## config.mk

```make
export PLATFORM = ihp-sg13g2
export DESIGN_NAME = uart_rx
export DESIGN_NICKNAME = d
export VERILOG_FILES = /design/src/rtl/uart_rx.sv
export SDC_FILE = /design/constraint.sdc
export NUM_CORES = 1
export LEC_CHECK = 0
export BUFFER_PORTS_ARGS = -buffer_cell sg13g2_buf_2
export CELL_PAD_IN_SITES_DETAIL_PLACEMENT = 1
export CELL_PAD_IN_SITES_GLOBAL_PLACEMENT = 2
export CORE_ASPECT_RATIO = 0.8
export CORE_MARGIN = 20
export CORE_UTILIZATION = 45
export CTS_BUF_LIST = sg13g2_buf_4 sg13g2_buf_8 sg13g2_buf_16
export DETAILED_ROUTE_END_ITERATION = 8
export GPL_ROUTABILITY_DRIVEN = 0
export HOLD_SLACK_MARGIN = 0.06
export MAX_ROUTING_LAYER = Metal4
export PLACE_DENSITY_LB_ADDON = 0.2
export SYNTH_ARGS = -nofsm -noshare
export SYNTH_HDL_FRONTEND = slang
export SYNTH_SLANG_ARGS = --single-unit
```

## constraint.sdc

```tcl
create_clock -name clk -period 2.1 [get_ports clk]
set_input_delay 0.42 -clock clk [delete_from_list [all_inputs] [get_ports clk]]
set_output_delay 0.42 -clock clk [all_outputs]
set_load 0.05 [all_outputs]
```

## src/rtl/uart_rx.sv

```systemverilog
// uart_rx: 8N1 serial receiver, 16x oversampled, one-deep valid/ready holding register.
// Define UART_RX_MAJORITY_EN to decide each bit by 2-of-3 majority around mid-bit.
module uart_rx #(
  parameter int unsigned CLOCK_FREQ = 16000000,
  parameter int unsigned BAUD       = 9600,
  parameter int unsigned WIDTH      = 8,
  parameter int unsigned OVERSAMPLE = 16
) (
  input  logic             clk,
  input  logic             rst,
  input  logic             rx_in,
  output logic [WIDTH-1:0] data_out,
  output logic             data_valid,
  input  logic             data_ready,
  output logic             frame_err,
  output logic             overrun,
  output logic             busy
);

  localparam int unsigned DIV = CLOCK_FREQ / (BAUD * OVERSAMPLE);
  localparam int unsigned DW  = $clog2(DIV) + 1;
  localparam int unsigned TW  = $clog2(OVERSAMPLE);
  localparam int unsigned BW  = $clog2(WIDTH) + 1;
`ifdef UART_RX_MAJORITY_EN
  // Decision tick is the last of the three samples, so bit boundaries shift by one tick.
  localparam int unsigned MID = OVERSAMPLE / 2;
`else
  localparam int unsigned MID = OVERSAMPLE / 2 - 1;
`endif
  localparam logic [DW-1:0] DIV_LAST = DW'(DIV - 1);
  localparam logic [TW-1:0] T_MID    = TW'(MID);
  localparam logic [TW-1:0] T_LAST   = TW'(OVERSAMPLE - 1);
  localparam logic [BW-1:0] B_LAST   = BW'(WIDTH - 1);

  typedef enum logic [2:0] {IDLE, START, DATA, STOP, BREAK} state_t;

  state_t           state, state_next;
  logic [1:0]       sync;
  logic             rx_s;
  logic [DW-1:0]    div_cnt;
  logic             tick;
  logic [TW-1:0]    tcnt;
  logic [BW-1:0]    bcnt;
  logic [WIDTH-1:0] shreg;
  logic             sample;
  logic             mid_start, mid_bit;
  logic             frame_good, frame_bad;

  always_ff @(posedge clk or posedge rst) begin
    if (rst) sync <= 2'b11;
    else     sync <= {sync[0], rx_in};
  end
  assign rx_s = sync[1];

  // Divider held at zero in IDLE so ticks are phase-aligned to the start edge.
  always_ff @(posedge clk or posedge rst) begin
    if (rst)                        div_cnt <= '0;
    else if (state == IDLE || tick) div_cnt <= '0;
    else                            div_cnt <= div_cnt + 1'b1;
  end
  assign tick = (div_cnt == DIV_LAST);

`ifdef UART_RX_MAJORITY_EN
  logic [1:0] hist;
  always_ff @(posedge clk or posedge rst) begin
    if (rst)       hist <= '1;
    else if (tick) hist <= {hist[0], rx_s};
  end
  always_comb sample = (hist[1] & hist[0]) | (hist[1] & rx_s) | (hist[0] & rx_s);
`else
  always_comb sample = rx_s;
`endif

  assign mid_start = tick && (tcnt == T_MID);
  assign mid_bit   = tick && (tcnt == T_LAST);

  always_ff @(posedge clk or posedge rst) begin
    if (rst) state <= IDLE;
    else     state <= state_next;
  end

  always_comb begin
    state_next = state;
    unique case (state)
      IDLE:    if (!rx_s) state_next = START;
      START:   if (mid_start) state_next = sample ? IDLE : DATA;
      DATA:    if (mid_bit && bcnt == B_LAST) state_next = STOP;
      STOP:    if (mid_bit) state_next = sample ? IDLE : BREAK;
      BREAK:   if (rx_s) state_next = IDLE;
      default: state_next = IDLE;
    endcase
  end

  always_comb begin
    busy       = (state != IDLE);
    frame_good = (state == STOP) && mid_bit && sample;
    frame_bad  = (state == STOP) && mid_bit && !sample;
  end

  always_ff @(posedge clk or posedge rst) begin
    if (rst) begin
      tcnt  <= '0;
      bcnt  <= '0;
      shreg <= '0;
    end else begin
      unique case (state)
        START: begin
          bcnt <= '0;
          if (tick) tcnt <= mid_start ? '0 : tcnt + 1'b1;
        end
        DATA, STOP: begin
          if (tick) tcnt <= (tcnt == T_LAST) ? '0 : tcnt + 1'b1;
          if (state == DATA && mid_bit) begin
            shreg <= {sample, shreg[WIDTH-1:1]};
            bcnt  <= bcnt + 1'b1;
          end
        end
        default: tcnt <= '0;
      endcase
    end
  end

  // A simultaneous accept frees the register, so the new byte loads without an overrun.
  always_ff @(posedge clk or posedge rst) begin
    if (rst) begin
      data_out   <= '0;
      data_valid <= 1'b0;
      frame_err  <= 1'b0;
      overrun    <= 1'b0;
    end else begin
      frame_err <= frame_bad;
      overrun   <= frame_good && data_valid && !data_ready;
      if (frame_good && (!data_valid || data_ready)) begin
        data_out   <= shreg;
        data_valid <= 1'b1;
      end else if (data_valid && data_ready) begin
        data_valid <= 1'b0;
      end
    end
  end

endmodule

```

==> impl_metrics.ini, run 1 <==
[outcome]
status = completed

[logic_synthesis]
ys_types = 29
postSynthAreaPerCell_um2 = 19.92
synth_cells = 169
yosys_warnings = 1
yosys.area_share.xor_xnor = 0.03019
synth_comb_area_leader = simple AND/OR/NAND/NOR gates
synth_seq_cells = 40
synth_compound_area_frac = 0.05229
syn_area_um2 = 3366
syn_nets = 173
synth-simple-area-share = 0.2102
synth_mux_area_frac = 0.09164
yosysSeqAreaShare = 0.5822

[place]
dp_slack_ns = 0.6698
place_hpwl_um = 4292
place_area_um2 = 3522
io_buffers = 15

[cts]
cts_resized = 0
cts_hold_buffers = 0
numClockSinks = 40
clk_pin_slew_worst_paths_ns = 0.04
clock-root-buffer = buf_4
clockBufferDepth = 2
cts_setup_buffers = 0
cts_tree = done
cts_max_level = 3
cts_made_buffers = 9
clkLatencyLatePin_ns = 0.22

[worst_setup_path]
startpoint_type = flop
rr_worst_depth = 4
critPathKind = flop to output pin
worst_setup_path_end_kind = output pin
regToRegStartpoint = div_cnt[0]
r2r_slack_ns = 0.63
crit_path_max_fanout = 6
r2r_end = bcnt[0]
arrival_ns = 1.10
critPathRequiredTime_ns = 1.68

[finish]
fin_nets = 204
final_cell_mix = dfrbpq_1 (40), mux2_1 (17), buf_2 (16)
final_layout_size_suffix_gt1_frac = 0.1414
layout_commonest_cell = dfrbpq_1
multiInputGateArea_um2 = 1294
final_area_um2 = 3652
seqCellArea_um2 = 1960
fill_cells = 442
area_growth_pct = 8.518
n_antenna_cell = 0

[drt]
drt_iter0_drc = 87
wl_metal4_um = 37
wire_per_inst_um = 28.23
wl_um = 5590
num_vias = 1326
vias_per_cell = 6.697
drc = 0
ant_nets = 0
dr.pass1.iters = 4
metal3_length_um = 2788
routedLengthmetal2_um = 2763

[global_route]
grt_pass1_vias = 1445
globalRoute.totalOverflow = 0
grt_max_degree = 9
grt_usage = 0.07122
antenna_found_initial = 0
grt_first_pass_wirelength_um = 9115

[sta]
finalHoldWorstSlack_ns = 0.1992
drv_fanout = 0
rsz0062_at_grt = false
skew_ns = 0.004354
fmax_mhz = 655.9
fin_setup_tns_ns = 0
worst_slew_pin_slew_ns = 0.4968
period_share = 0.7260
slew_headroom = 0.8019
hold_viol = 0
setup_viol = 0
drv_slew = 0
fin_ws_ns = 0.5753
period_needed_ns = 1.525

[die]
core_um2 = 6929
io_pins = 16
die_area_um2 = 16040
dieHeight_um = 117.4
fp.dieW_um = 136.7
initial_core_util = 0.4857
row_count = 19
tap-cell-count = 0

[power]
leakage_nw = 203.0
irDropWorstVdd_uv = 2087
p_per_area_nw_per_um2 = 439.9

[worst_hold_path]
min_delay_worst_endpoint = sync[1]
min_path_cells = 0
min_from = sync[0]
hp-class = flop to flop

[job]
maxCapViolCount = 0
cell usage after synthesis, drive strengths merged:
cell | instances | area [µm²]
xnor2 | 2 | 29.03
nor4 | 1 | 10.89
buf | 7 | 68.95
inv | 8 | 43.55
a221oi | 1 | 14.52
or3 | 1 | 12.70
and3 | 4 | 50.80
dfrbpq | 40 | 1960
or4 | 5 | 72.58
nor2b | 3 | 27.22
nor3 | 6 | 68.95
nand3 | 8 | 72.58
mux2 | 17 | 308.4
and2 | 3 | 29.03
and4 | 3 | 43.55
nand4 | 8 | 87.09
o21ai | 8 | 72.58
nor2 | 13 | 94.35
nand3b | 1 | 12.70
nand2 | 11 | 79.83
a21o | 2 | 25.40
a21oi | 7 | 63.50
nand2b | 4 | 36.29
or2 | 1 | 9.072
xor2 | 5 | 72.58
where the power goes:
| part | internal (mW) | switching (mW) | total (mW) |
|---|---|---|---|
| combinational | 0.0536 | 0.0649 | 0.119 |
| clock | 0.157 | 0.164 | 0.321 |
| sequential | 1.11 | 0.0568 | 1.17 |
registers in the layout (all words and copies together), names as in the netlist:
register / flops
data_valid: 1
bcnt: 4
overrun: 1
tcnt: 4
frame_err: 1
data_out: 8
div_cnt: 8
shreg: 8
sync: 2
state: 3
area by class of cell:
type                            count  area share
Multi-Input combinational cell    114      0.3542
Inverter                            8     0.01192
Sequential cell                    40      0.5365
Timing Repair Buffer               27     0.06160
Clock buffer                        9     0.03577
worst max-delay path, cell delays in order (launching register included):
cell	delay, ns
dfrbpq_1	0.23
buf_1	0.15
nor3_1	0.21
inv_1	0.13
buf_2	0.17
metrics by stage:
step                power, mW  instances    util
finish                  1.607        198  0.5271
global route            1.663        198  0.5271
CTS                     1.612        198  0.5271
detailed placement      1.296        189  0.5082
global placement        1.287        189  0.5082
floorplan               1.258        169       -
kinds of logic (layout without fill, tap and decap cells):
family	Yosys count	in the layout
simple gates	72	72
flops	40	40
compound gates	18	18
mux	17	17
buf+inv	15	44
xor+xnor	7	7
routing by layer:
| metal | vias up | share of wire | track usage |
|---|---|---|---|
| Metal2 | 621 | 0.49 | 0.1102 |
| Metal5 | - | 0 | - |
| Metal3 | 15 | 0.50 | 0.09695 |
| Metal1 | 690 | - | - |
| Metal4 | 0 | 0.0066 | 0 |
worst max-delay path by stage:
stage,from,to,slack [ns],depth (start not counted)
floorplan,rst,bcnt[0],0.78,1
global placement,div_cnt[5],bcnt[0],0.69,4
detailed placement,tcnt[3],shreg[7],0.67,5
CTS,state[1],busy,0.56,4
global route,state[1],busy,0.47,4
finish,state[1],busy,0.58,4
No activity file was read; power rests on OpenSTA's default activity.
==> run 2: changes to the inputs <==
--- a/config.mk
+++ b/config.mk
@@ -10,7 +10,7 @@
 export CELL_PAD_IN_SITES_GLOBAL_PLACEMENT = 2
 export CORE_ASPECT_RATIO = 0.8
 export CORE_MARGIN = 20
-export CORE_UTILIZATION = 45
+export CORE_UTILIZATION = 41
 export CTS_BUF_LIST = sg13g2_buf_4 sg13g2_buf_8 sg13g2_buf_16
 export DETAILED_ROUTE_END_ITERATION = 8
 export GPL_ROUTABILITY_DRIVEN = 0
==> constraint.sdc (replaced) <==
create_clock -name clk -period 1.42 [get_ports clk]
set_input_delay 0.284 -clock clk [delete_from_list [all_inputs] [get_ports clk]]
set_output_delay 0.284 -clock clk [all_outputs]
set_load 0.05 [all_outputs]
==> impl_metrics.ini, run 2 (synthesis results as in run 1) <==
[cts]
cts_made_buffers = 9
clk_pin_slew_worst_paths_ns = 0.04
clock-root-buffer = buf_4
numClockSinks = 40
clockBufferDepth = 2
cts_setup_buffers = 0
cts_max_level = 3
cts_resized = 0
clkLatencyLatePin_ns = 0.23
cts_tree = done
cts_hold_buffers = 0

[worst_setup_path]
critPathRequiredTime_ns = 1.53
startpoint_type = flop
critPathKind = flop to flop
crit_path_max_fanout = 8
arrival_ns = 1.44
worst_setup_path_end_kind = flop

[sta]
period_needed_ns = 1.334
period_share = 0.9398
worst_slew_pin_slew_ns = 0.2599
drv_slew = 0
setup_viol = 0
fin_setup_tns_ns = 0
hold_viol = 0
fmax_mhz = 749.4
rsz0062_at_grt = false
skew_ns = 0.005572
drv_fanout = 0
slew_headroom = 0.8963
finalHoldWorstSlack_ns = 0.1596

[finish]
final_layout_size_suffix_gt1_frac = 0.1436
top_regs = data_out (8), div_cnt (8), shreg (8)
multiInputGateArea_um2 = 1294
fill_cells = 494
layout_commonest_cell = dfrbpq_1
area_growth_pct = 9.434
fin_nets = 208
seqCellArea_um2 = 1960
final_cell_mix = dfrbpq_1 (40), mux2_1 (17), buf_2 (17)
final_core_util = 0.4833
n_antenna_cell = 0
final_area_um2 = 3683

[power]
irDropWorstVdd_uv = 2756
leakage_nw = 245.5
p_total_mw = 2.387
p_per_area_nw_per_um2 = 648.2

[drt]
vias_per_cell = 6.450
dr.pass1.iters = 3
wl_um = 5852
num_vias = 1303
ant_nets = 0
wl_metal4_um = 10
metal3_length_um = 2724
drt_iter0_drc = 31
drc = 0
routedLengthmetal2_um = 3117
wire_per_inst_um = 28.97

[die]
fp.dieW_um = 141.3
io_pins = 16
core_um2 = 7620
initial_core_util = 0.4417
die_area_um2 = 17100
tap-cell-count = 0
dieHeight_um = 121.0
row_count = 20

[place]
io_buffers = 15
place_hpwl_um = 4540
place_area_um2 = 3553

[outcome]
status = completed

[worst_hold_path]
hp-class = primary input to flop

[global_route]
grt_max_degree = 9
grt_first_pass_wirelength_um = 9410
grt_usage = 0.07112
globalRoute.totalOverflow = 0
grt_pass1_vias = 1458
antenna_found_initial = 0

[job]
maxCapViolCount = 0
-- run 2: cell types whose count changed in the layout (fill, tap and decap cells not counted), sizes merged --
cell / delta
buf: +4
-- run 2: power breakdown --
| group | internal [mW] | switching (mW) |
|---|---|---|
| Sequential | 1.64 | 0.0831 |
| Combinational | 0.0857 | 0.0988 |
| Clock | 0.232 | 0.245 |
| Total | 1.96 | 0.427 |
-- run 2: per-stage QoR --
stage / worst slack, ns / std cells
finish: 0.08552 / 202
global placement: 0.2118 / 193
global route: 0.01525 / 202
detailed placement: 0.09922 / 193
CTS: 0.08420 / 202
floorplan: 0.1702 / 169
-- run 2: layout make-up --
| type | instances | share of cell area |
|---|---|---|
| clock buffers | 9 | 0.03547 |
| inverters | 8 | 0.01182 |
| multi-input cells | 114 | 0.3512 |
| flip-flops and latches | 40 | 0.5320 |
| repair buffers | 31 | 0.06946 |
-- run 2: critical path, cell delays in order, from the launching register on --
cell and delay, ns:
dfrbpq_1 0.23, and4_1 0.21, nand4_1 0.26, nor3_2 0.14
buf_2 0.19, mux2_1 0.19
-- run 2: path summary, 6_finish.rpt --
kind	from	end	slack, ns	cells past startpoint
worst max-delay path	tcnt[3]	shreg[4]	0.09	5
worst min-delay path	rx_in	sync[0]	0.16	2
worst max register to register	tcnt[3]	shreg[4]	0.09	5
worst min register to register	sync[0]	sync[1]	0.20	0
max in group asynchronous	rst	div_cnt[0]	0.75	3
min in group asynchronous	rst	shreg[3]	0.37	2
-- run 2: metal layers --
metal   up-vias  global-route usage  share of wire
Metal3        4             0.08924           0.47
Metal4        0                   0         0.0017
Metal2      602              0.1177           0.53
Metal1      697                   -              -
Metal5        -                   -              0
==> run 3: changes to the inputs <==
--- a/config.mk
+++ b/config.mk
@@ -8,7 +8,7 @@
 export BUFFER_PORTS_ARGS = -buffer_cell sg13g2_buf_2
 export CELL_PAD_IN_SITES_DETAIL_PLACEMENT = 1
 export CELL_PAD_IN_SITES_GLOBAL_PLACEMENT = 2
-export CORE_ASPECT_RATIO = 0.8
+export CORE_ASPECT_RATIO = 1.1
 export CORE_MARGIN = 20
 export CORE_UTILIZATION = 41
 export CTS_BUF_LIST = sg13g2_buf_4 sg13g2_buf_8 sg13g2_buf_16
==> impl_metrics.ini, run 3 (synthesis results as in run 1) <==
[worst_setup_path]
regToRegStartpoint = tcnt[3]
path_cells = and4_1, nand4_1, nor3_2, buf_2, mux2_1
r2r_slack_ns = 0.13
worst_setup_path_end_kind = flop
critPathRequiredTime_ns = 1.53
arrival_ns = 1.40
rr_worst_depth = 5
slowest_delay_ns = 0.26
path_depth = 5
critPathTopFamily = simple AND/OR/NAND/NOR gates
crit_path_max_fanout = 8
cp_num_buf_inv = 1
slowest_stage = and4_1
critPathKind = flop to flop
r2r_end = shreg[2]
startpoint_type = flop

[place]
dp_slack_ns = 0.1158
place_area_um2 = 3571
io_buffers = 15
placedCellCount = 193
place_hpwl_um = 4250

[cts]
clock-root-buffer = buf_4
cts_tree = done
clockBufferDepth = 2
cts_resized = 0
clk_pin_slew_worst_paths_ns = 0.04
cts_max_level = 3
cts_made_buffers = 9
numClockSinks = 40
clkLatencyLatePin_ns = 0.23

[job]
maxCapViolCount = 0

[die]
initial_core_util = 0.4318
die_area_um2 = 17070
core_um2 = 7795
dieHeight_um = 135.0
row_count = 24
tap-cell-count = 0
fp.dieW_um = 126.4
io_pins = 16

[sta]
worst_slew_pin_slew_ns = 0.2135
setup_viol = 0
period_share = 0.9118
slew_headroom = 0.9149
fmax_mhz = 772.3
rsz0062_at_grt = false
skew_ns = 0.007757
fin_ws_ns = 0.1252
period_needed_ns = 1.295
hold_viol = 0
drv_slew = 0
fin_setup_tns_ns = 0
drv_fanout = 0

[power]
p_clk_frac = 0.198
switching_share = 0.1760
combPwrFrac = 0.078
intPower_mw = 1.963
seqPwrFrac = 0.724
leakage_nw = 256.1
p_total_mw = 2.383
p_per_area_nw_per_um2 = 642.5
p_sw_uw = 419.4
irDropWorstVdd_uv = 5325

[global_route]
grt_max_degree = 9
grt_usage = 0.06998
grt_pass1_vias = 1474
grt_first_pass_wirelength_um = 9151
globalRoute.totalOverflow = 0
antenna_found_initial = 0

[drt]
drt_iter0_drc = 56
dr.pass1.iters = 4
ant_nets = 0
routedLengthmetal2_um = 3057
wl_metal4_um = 168
metal3_length_um = 2477
num_vias = 1348
wire_per_inst_um = 28.09
wl_um = 5703
vias_per_cell = 6.640
drc = 0

[outcome]
status = completed

[worst_hold_path]
hp-class = primary input to flop
min_path_cells = 2
min_from = rx_in
min_delay_worst_endpoint = sync[0]

[finish]
final_layout_size_suffix_gt1_frac = 0.1527
seqCellArea_um2 = 1960
multiInputGateArea_um2 = 1294
n_antenna_cell = 0
fin_cells = 203
fill_cells = 501
fin_nets = 209
final_area_um2 = 3709
layout_commonest_cell = dfrbpq_1
final_cell_mix = dfrbpq_1 (40), buf_2 (18), mux2_1 (17)
top_regs = data_out (8), div_cnt (8), shreg (8)
area_growth_pct = 10.19
## run 3: cell count changes in the layout (fill, tap and decap cells not counted), sizes merged
| cell | previous run | this run |
|---|---|---|
| buf | 40 | 41 |
## run 3: power by group through the flow
stage | clock network (mW) | logic, mW | registers [mW]
3_5_place_dp | 0 | 0.187 | 1.75
6_report | 0.472 | 0.185 | 1.73
5_1_grt | 0.531 | 0.212 | 1.74
2_1_floorplan | 0 | 0.141 | 1.72
4_1_cts | 0.496 | 0.189 | 1.73
3_3_place_gp | 0 | 0.180 | 1.74
## run 3: layout make-up
| type | count | share of cell area |
|---|---|---|
| multi-input cells | 114 | 0.3488 |
| clock buffers | 9 | 0.03523 |
| repair buffers | 32 | 0.07583 |
| inverters | 8 | 0.01174 |
| flip-flops and latches | 40 | 0.5284 |
## run 3: worst max path at each step
| stage | start | end | slack, ns |
|---|---|---|---|
| floorplan | tcnt[3] | shreg[7] | 0.17 |
| global placement | tcnt[3] | shreg[2] | 0.17 |
| detailed placement | tcnt[3] | shreg[6] | 0.12 |
| CTS | tcnt[3] | shreg[2] | 0.07 |
| global route | state[1] | busy | 0.04 |
| finish | tcnt[3] | shreg[2] | 0.13 |
## run 3: layer usage
metal	vias up	global-route usage	part of all wire
Metal1	697	-	-
Metal2	627	0.1342	0.54
Metal3	24	0.07360	0.43
Metal4	0	0.0008477	0.029
Metal5	-	-	0
## run 3: what timing repair did
| item | CTS | global route |
|---|---|---|
| setup buffers | 0 | 1 |
| endpoints found under the setup margin | 0 | 8 |
| hold buffers | 0 | 0 |
## run 3: worst reg2reg max path: stages, from the launching register on
cell and delay (ns):
dfrbpq_1 0.23, and4_1 0.26, nand4_1 0.19, nor3_2 0.14, buf_2 0.18, mux2_1 0.18
## run 3: through the flow
| stage | hold WS (ns) | util |
|---|---|---|
| detailed placement | 0.1900 | 0.4581 |
| global placement | 0.1930 | 0.4581 |
| global route | 0.1414 | 0.4758 |
| CTS | 0.1468 | 0.4749 |
| floorplan | 0.1836 | - |
| finish | 0.1601 | 0.4758 |
